**src/rtl/sample_writer.sv**
```systemverilog
// Sample writer: accepts N_SAMPLES (x,y) pairs per frame and writes each one
// to the sample memory at consecutive addresses. It pulses end_w on the last write.
module sample_writer #(
    parameter int N_SAMPLES = 150,
    parameter int DW        = 20,
    parameter int AW        = 8
) (
    input  logic          clk,
    input  logic          reset,
    input  logic          start_w,
    input  logic          in_valid,
    input  logic [DW-1:0] x_in,
    input  logic [DW-1:0] y_in,
    output logic          in_ready,
    output logic          wr_en,
    output logic [AW-1:0] wr_addr,
    output logic [DW-1:0] x_out,
    output logic [DW-1:0] y_out,
    output logic          busy,
    output logic          end_w
);

    // state   | meaning
    // S_IDLE  | waiting for start_w
    // S_INIT  | one cycle, clears the sample counter
    // S_WRITE | accepting pairs, one memory write per handshake
    // S_DONE  | one cycle, final pair written, end_w pulsed
    typedef enum logic [1:0] {S_IDLE, S_INIT, S_WRITE, S_DONE} state_t;

    state_t        state, state_nxt;
    logic [AW-1:0] count;
    logic          handshake;
    logic          last_pair;

    assign handshake = in_valid & in_ready;
    assign last_pair = (count == AW'(N_SAMPLES - 1));

    always_ff @(posedge clk or negedge reset) begin
        if (!reset) state <= S_IDLE;
        else        state <= state_nxt;
    end

    always_comb begin
        state_nxt = state;
        case (state)
            S_IDLE:  if (start_w) state_nxt = S_INIT;
            S_INIT:  state_nxt = S_WRITE;
            S_WRITE: if (handshake && last_pair) state_nxt = S_DONE;
            S_DONE:  state_nxt = S_IDLE;
            default: state_nxt = S_IDLE;
        endcase
    end

    always_comb begin
        in_ready = (state == S_WRITE);
        busy     = (state != S_IDLE);
        end_w    = (state == S_DONE);
    end

    // The counter holds at N_SAMPLES-1 after the last pair, so it cannot wrap
    // even when N_SAMPLES == 2**AW; S_INIT clears it for the next frame.
    always_ff @(posedge clk or negedge reset) begin
        if (!reset) begin
            count   <= '0;
            wr_en   <= 1'b0;
            wr_addr <= '0;
            x_out   <= '0;
            y_out   <= '0;
        end else begin
            wr_en <= handshake;
            if (state == S_INIT) begin
                count <= '0;
            end else if (handshake) begin
                wr_addr <= count;
                x_out   <= x_in;
                y_out   <= y_in;
                if (!last_pair) count <= count + 1'b1;
            end
        end
    end

endmodule

```
**config.mk**
```make
export PLATFORM = ihp-sg13g2
export DESIGN_NAME = sample_writer
export DESIGN_NICKNAME = d
export VERILOG_FILES = /design/src/rtl/sample_writer.sv
export SDC_FILE = /design/constraint.sdc
export NUM_CORES = 1
export LEC_CHECK = 0
export BUFFER_PORTS_ARGS = -buffer_cell sg13g2_buf_2
export CORE_UTILIZATION = 46
export CTS_BUF_LIST = sg13g2_buf_8
export CTS_CLUSTER_DIAMETER = 30
export CTS_CLUSTER_SIZE = 4
export DETAILED_ROUTE_END_ITERATION = 12
export GPL_ROUTABILITY_DRIVEN = 0
export GPL_TIMING_DRIVEN = 0
export MAX_ROUTING_LAYER = Metal4
export PLACE_DENSITY = 0.83
export SLEW_MARGIN = 20
export SYNTH_ARGS = -nofsm -noshare
export SYNTH_HDL_FRONTEND = slang
export SYNTH_SLANG_ARGS = --single-unit
```
**constraint.sdc**
```tcl
create_clock -name clk -period 0.8 [get_ports clk]
set_input_delay 0.16 -clock clk [delete_from_list [all_inputs] [get_ports clk]]
set_output_delay 0.16 -clock clk [all_outputs]
set_load 0.03 [all_outputs]
```
; ---- Yosys cells after proc, flatten, opt, wreduce, memory -nomap -nowiden
; Index checks and enable logic that the tools add are counted.
[totals]
regBits = 59
inputBits = 44
elab_cells = 29
output_inout_bits = 52
[classes]
add_sub_neg = 1
eq_ne = 7
n_mux = 6
reduce_logical = 7
n_bitwise = 2
[op_table]
columns = op, n
row1 = two-way mux 8 bit, 3
row2 = "adder 8 x 1 -> 8 bit, second input constant", 1
row3 = "== test 8 bit, second input constant", 1
row4 = one-hot mux 2 bit (4 select lines), 1
row5 = AND reduction 2 bit, 3
row6 = "== test 2 bit, second input constant", 2
row7 = two-way mux 2 bit, 2
row8 = "!= test 2 x 1 -> 1 bit, second input constant", 2
row9 = nonzero test 2 bit, 2
row10 = "== test 2 x 1 -> 1 bit, second input constant", 1
row11 = zero test 2 bit, 1
row12 = "!= test 2 bit, second input constant", 1
row13 = AND 1 bit, 1
row14 = logical AND 1 bit, 1
row15 = inverter 1 bit, 1

; ---- Logic depth before layout (Yosys ltp)
; Gate-level depths: netlist of run 1.
[depth]
depth_word = 5
ltp_mapped = 6
ltp_nobuf = 4

; ---- Least setup slack after synthesis of run 1
; OpenSTA, ideal clock, no wires.
[synth_path]
path_kind = reg-to-reg
startpoint = reg state[0]
endpoint = reg count[7]
setup_time_ns = 0.118
arrival_ns = 0.741
stages_incl_launch_ff = 6
synth_period_minus_slack_ns = 0.859
slack_ns = -0.059
t_required_ns = 0.682
path_buffers = 1
path_cell_list = dfrbpq_1 > nand3b_1 > buf_4 > nor4_2 > nand2_1 > mux2_1
[synth_between]
elab_chain_cells = 4
word_cells_on_any_way = 7
cone_classes = eq/ne: 3 / mux: 1 / bitwise: 1 / reduce/logical: 2
[synth_lines]
columns = element, line
row1 = "start, declared", 30  ; state_t state, state_nxt;
row2 = "start signal, assigned", 40  ; else state <= state_nxt;
row3 = == test 2 bit, 55  ; in_ready = (state == S_WRITE);
row4 = AND 1 bit, 35  ; assign handshake = in_valid & in_ready;
row5 = nonzero test 2 bit (no line), n/a
row6 = AND reduction 2 bit (no line), n/a
row7 = "end signal, assigned", 77  ; if (!last_pair) count <= count + 1'b1;
row8 = "end, declared", 31  ; logic [AW-1:0] count;
; Several ways; a longest one is shown, not always the timed one.
; A chain may end at the register's enable or synchronous reset.

; ---- Worst setup path in the final report of run 1
[layout_path]
startpoint = reg state[0]
endpoint = reg count[6]
; Same word-level chain as after synthesis.

==> results of run 1 <==
[metal layers]
metal   GRT usage (%)  vias to the layer above
Metal5              -                        -
Metal4          0.164                        0
Metal3           11.3                       24
Metal2           19.3                      792
Metal1              -                      934
[power by group through the flow]
stage	Clock [W]	Sequential [W]	Combinational, W
floorplan	0	0.00702	0.00122
global placement	0	0.00605	0.00337
detailed placement	0	0.00610	0.00348
CTS	0.00252	0.00607	0.00406
global route	0.00268	0.00616	0.00471
finish	0.00250	0.00606	0.00448
[logic make-up after synthesis]
| logic type | after synthesis | share of synthesized area [%] |
|---|---|---|
| DFF | 59 | 67.5 |
| muxes | 45 | 19.1 |
| and+or+nand+nor | 32 | 6.69 |
| buffers and inverters | 14 | 3.09 |
| AOI/OAI and AO/OA | 9 | 1.99 |
| xor gates and xnor gates | 5 | 1.69 |
[cell type report]
cell class | instances | area [um^2] | area share, %
plain buffers | 5 | 174 | 2.65
clock buffers | 17 | 401 | 6.10
clock inverters | 15 | 81.6 | 1.24
inverters | 7 | 43.5 | 0.663
multi-input cells | 91 | 1280 | 19.6
flip-flops and latches | 59 | 2900 | 44.2
repair buffers | 138 | 1680 | 25.6
[worst max path at each step]
stage | from | endpoint | slack, ns | cells past startpoint
global placement | reset | x_out[15] | -0.31 | 1
global route | state[0] | count[6] | -0.24 | 7
floorplan | state[0] | count[7] | -0.05 | 5
detailed placement | state[0] | y_out[16] | -0.56 | 7
CTS | state[0] | count[7] | -0.18 | 6
finish | state[0] | count[6] | -0.18 | 7
[cells in the mapped netlist (all sizes together)]
master / count
xnor2: 5
or2: 3
nor4: 1
and2: 1
mux2: 45
o21ai: 6
a21o: 1
a21oi: 2
buf: 7
nor2: 9
nand2: 6
nand4: 2
inv: 7
nor3: 2
nand3b: 2
dfrbpq: 59
nor2b: 6
[worst max-delay path: stages, from the launching register on]
cell and delay [ns]:
dfrbpq_2 0.18, nand3b_1 0.11, buf_4 0.11, buf_8 0.08
nor4_2 0.15, buf_1 0.12, xnor2_1 0.08, nor2_1 0.04
[flip-flops by register name (all words and copies together) (netlist names)]
name	flops
x_out	20
y_out	20
count	8
wr_addr	8
state	2
wr_en	1
[per-stage QoR]
stage | setup TNS [ns] | cell area [um^2] | cells | worst slack, ns | hold WS, ns
after floorplan | -0.870 | 4290 | 164 | -0.0541 | 0.257
after global placement | -22.15 | 5150 | 259 | -0.311 | 0.273
after detailed placement | -19.68 | 5270 | 276 | -0.564 | 0.284
after CTS | -6.01 | 6210 | 319 | -0.185 | 0.116
after global routing | -10.41 | 6570 | 332 | -0.237 | 0.103
final | -7.71 | 6570 | 332 | -0.180 | 0.128
[timing repair]
| item | CTS | global route |
|---|---|---|
| gates resized for setup | 42 | 31 |
| setup endpoints to repair | 54 | 59 |
| setup buffers | 12 | 15 |
| pin swaps | 10 | 8 |
==> results.ini, run 1 <==
[run_status]
status = finished, violations left
violations = fanout limit, setup timing

[worst_setup_path]
reg2reg_to = count[6]
r2r_cells = 7
r2r_start = state[0]
path_max_fanout = 4
worstPathRequired_ns = 0.91
critPathLaunchType = flip-flop
endpoint_kind = flip-flop
rrSetupSlack_ns = -0.18
cp.arrival_ns = 1.09
worstSetupPathType = flip-flop to flip-flop

[detailed_routing]
metal3_length_um = 3810
wl_um = 9140
vias = 1750
top_layer_used = Metal4
ant_nets = 0
drt-initial-drc-count = 72
metal4WireLength_um = 170
wl_metal2_um = 5170
drc = 0
dr.pass1.iters = 4
detail_route.wl_per_cell_um = 27.5
via_per_inst = 5.27

[yosys]
synth_seq_cells = 59
yosysTopAreaCell = dfrbpq_1
yosysSeqAreaShare_pct = 67.5
syn_avg_cell_area_um2 = 26.1
synth_top_cell_area_share_pct = 67.5
netlist_area_um2 = 4280
syn_inst = 164
ys_top_cells_by_area = dfrbpq_1 67%, mux2_1 19%, xnor2_1 1.7%
synthesis.nets = 208
yosys_warnings = 1
yosysUniqueCellTypes = 19

[die]
initial_core_util_pct = 47.2
dieArea_um2 = 17300
rows = 25
fp.coreArea_um2 = 9070
io_pins = 96
die_h_um = 132
die_x_um = 132
num_tap_cells = 0

[global_route]
track_usage_pct = 10.4
gr-total-overflow = 0
grt_pass1_vias = 1915
grt_max_degree = 17
antenna_found_initial = 0
grt_pass1_wl_um = 13600

[pwr]
p_total_w = 0.0130
leakagePower_nw = 224
swShare_pct = 26.1
ir_drop_v = 0.0125
p_sw_w = 0.00341
power_frac_seq_pct = 46.5
p_per_area_nw_per_um2 = 1980
power_frac_comb_pct = 34.3
pwr-share-clk_pct = 19.2
p_int_w = 0.00962

[clock_tree]
insertion_delay_ns = 0.23
tritoncts.num_buffers = 17
cts_tree = done
clockBufferDepth = 2
cts.sinks = 59
cts_root_buf = buf_8
cts_hold_buf = 0
cts.clk_slew.worst_paths_ns = 0.03
ctsHtreeMaxLevel = 4

[timing]
drv_slew = 0
relSlewSlack_pct = 90.6
worst_pin_slew_ns = 0.236
skew_ns = 0.00782
fmax_mhz = 1020
setup_slack_ns = -0.180
min_period_ns = 0.980
drv_fanout = 1
setup_viol = 59
rsz0062_at_grt = yes
fin_crit_sh_pct = 123
finalHoldViolations = 0

[finish]
antenna_cells = 0
n_fill_cell = 373
area_growth_pct = 53.3
final_util_pct = 72.4
final_common_cell = buf_2
nets = 363
final_cell_mix = 97 x buf_2, 53 x dfrbpq_1, 45 x mux2_1, 28 x buf_8, 21 x inv_1
drive_above_1_share_pct = 47.0

[hold_path]
hold_depth = 2
worstHoldStart = y_in[13]
holdPathEnd = y_out[13]
worstHoldPathType = input pin to flip-flop

[place]
port_buffers = 95
dp_hpwl_um = 6510

[flow_run]
drv_cap = 0

Note: power is estimated with default switching activity, not from simulation.
==> run 2, diff against run 1 <==
- CORE_UTILIZATION: 46 -> 45
- PLACE_DENSITY: 0.83 -> 0.82
==> run 2 against run 1 <==
- critical endpoint is now count[7]
- the run still ends with fanout limit, setup timing unresolved
- combinational power about the same
- design area decreased by 0.47%
- highest routed layer unchanged
- routed wire length is 0.27% lower
- register-to-register slack is essentially flat
- via count is 2.3% lower
- critical path type unchanged
==> results.ini, run 2 (same netlist as run 1, synthesis figures left out) <==
[run_status]
status = finished, violations left
violations = fanout limit, setup timing

[place]
port_buffers = 95  ; unchanged
dp_hpwl_um = 6550  ; +0.58%
post_dp_cell_area_um2 = 5270  ; unchanged

[clock_tree]
cts_root_buf = buf_8
cts.clk_slew.worst_paths_ns = 0.03  ; about the same
cts_tree = done
insertion_delay_ns = 0.22  ; about the same
cts.sinks = 59  ; unchanged
clockBufferDepth = 2  ; unchanged
tritoncts.num_buffers = 17  ; unchanged
ctsHtreeMaxLevel = 4  ; unchanged
cts_hold_buf = 0  ; unchanged

[worst_setup_path]
endpoint_kind = flip-flop
r2r_start = state[0]
path_max_fanout = 4  ; unchanged
critPathLaunchType = flip-flop
worstPathRequired_ns = 0.91  ; about the same
cp.arrival_ns = 1.08  ; about the same
worstSetupPathType = flip-flop to flip-flop
crit_start = state[0]

[pwr]
p_per_area_nw_per_um2 = 2000  ; +0.59%
pwr-share-clk_pct = 19.2  ; about the same
power_frac_comb_pct = 34.4  ; about the same
ir_drop_v = 0.00946  ; -25%
leakagePower_nw = 230  ; +2.9%
p_int_w = 0.00963  ; about the same
swShare_pct = 26.2  ; +0.042 points
p_sw_w = 0.00342  ; +0.27%
power_frac_seq_pct = 46.4  ; about the same

[detailed_routing]
ant_nets = 0  ; unchanged
drt-initial-drc-count = 81  ; +13%
wl_um = 9120  ; -0.27%
via_per_inst = 5.19  ; -1.5%
wl_metal2_um = 5660  ; +9.5%
dr.pass1.iters = 4  ; unchanged
vias = 1709  ; -2.3%
metal3_length_um = 3420  ; -10%
metal4WireLength_um = 40  ; -76%
detail_route.wl_per_cell_um = 27.7  ; +0.64%
drc = 0  ; unchanged

[die]
io_pins = 96  ; unchanged
num_tap_cells = 0  ; unchanged
die_h_um = 133  ; +0.81%
initial_core_util_pct = 46.8  ; -0.47 points
dieArea_um2 = 17600  ; +1.6%
rows = 25  ; unchanged
die_x_um = 133  ; +0.81%
fp.coreArea_um2 = 9160  ; +1.0%

[hold_path]
worstHoldStart = y_in[1]
worstHoldPathType = input pin to flip-flop

[finish]
top_regs = x_out: 20 flops, y_out: 20 flops
ff_latch_area_um2 = 2900  ; about the same
antenna_cells = 0  ; unchanged
final_common_cell = buf_2
final_cell_mix = 96 x buf_2, 54 x dfrbpq_1, 45 x mux2_1, 29 x buf_8, 22 x inv_1
multiInputGateArea_um2 = 1300  ; +0.99%
area_growth_pct = 52.6
n_fill_cell = 380  ; +1.9%
drive_above_1_share_pct = 46.2  ; -0.79 points
final_util_pct = 71.3  ; -1.1 points
nets = 360  ; -0.83%
stdcell_area_um2 = 6540  ; -0.47%

[global_route]
grt_pass1_vias = 1896  ; -0.99%
grt_max_degree = 17  ; unchanged
grt_pass1_wl_um = 13500  ; -0.53%
track_usage_pct = 10.1  ; -0.23 points
antenna_found_initial = 0  ; unchanged
gr-total-overflow = 0  ; unchanged

[timing]
relSlewSlack_pct = 90.6  ; about the same
min_period_ns = 0.975  ; -0.00542 ns
fmax_mhz = 1030  ; +0.56%
finalHoldViolations = 0  ; unchanged
worst_pin_slew_ns = 0.235  ; -0.00108 ns
skew_ns = 0.00443  ; -0.00340 ns
fin_crit_sh_pct = 122  ; -0.68 points
drv_fanout = 1  ; unchanged
setup_viol = 59  ; unchanged
drv_slew = 0  ; unchanged
setup_slack_ns = -0.175  ; +0.00542 ns
rsz0062_at_grt = yes

[flow_run]
drv_cap = 0  ; unchanged

[run 2: worst paths after layout]
path                       cells past startpoint         end  slack (ns)
min reg2reg                                    2  wr_addr[4]        0.28
max                                            6    count[7]       -0.17
max in group asynchronous                      4    y_out[2]        0.09
min                                            2    y_out[1]        0.13
max reg2reg                                    6    count[7]       -0.17
min in group asynchronous                      2    y_out[7]        0.24
[run 2: area by class of cell]
class,count,share of cell area (%)
Timing Repair Buffer,134,24.5
Buffer,6,3.36
Inverter,7,0.583
Clock buffer,17,6.13
Clock inverter,15,1.25
Multi-Input combinational cell,91,19.8
Sequential cell,59,44.4
[run 2: repair_timing]
item,CTS,global route
setup endpoints to repair,62,69
setup buffers,18,6
gates resized for setup,58,18
pin swaps,12,8
[run 2: per-stage QoR]
stage,setup slack [ns],std cells,power [W],setup TNS [ns],hold WS (ns)
after floorplan,-0.0541,164,0.00824,-0.870,0.257
after global placement,-0.315,259,0.00943,-22.30,0.272
after detailed placement,-0.583,276,0.00957,-22.00,0.278
after CTS,-0.185,325,0.0129,-6.61,0.113
after global routing,-0.229,329,0.0136,-9.60,0.0967
final,-0.175,329,0.0130,-6.55,0.128
[run 2: critical path: stages, from the launching register on]
cell and delay [ns]:
dfrbpq_2 0.18, nand3b_1 0.10, buf_4 0.10, buf_8 0.08
nor4_2 0.15, nand2_1 0.11, mux2_1 0.15
[run 2: layer usage]
| metal | global-route usage (%) | share of wire (%) |
|---|---|---|
| Metal2 | 20.7 | 62 |
| Metal4 | 0 | 0.44 |
| Metal3 | 9.81 | 38 |
| Metal5 | - | 0 |
[run 2: power groups by stage]
| stage | Sequential [W] | Combinational [W] | Clock (W) |
|---|---|---|---|
| 2_1_floorplan | 0.00702 | 0.00122 | 0 |
| 3_3_place_gp | 0.00605 | 0.00338 | 0 |
| 3_5_place_dp | 0.00608 | 0.00349 | 0 |
| 4_1_cts | 0.00605 | 0.00433 | 0.00254 |
| 5_1_grt | 0.00615 | 0.00473 | 0.00269 |
| 6_report | 0.00606 | 0.00449 | 0.00250 |
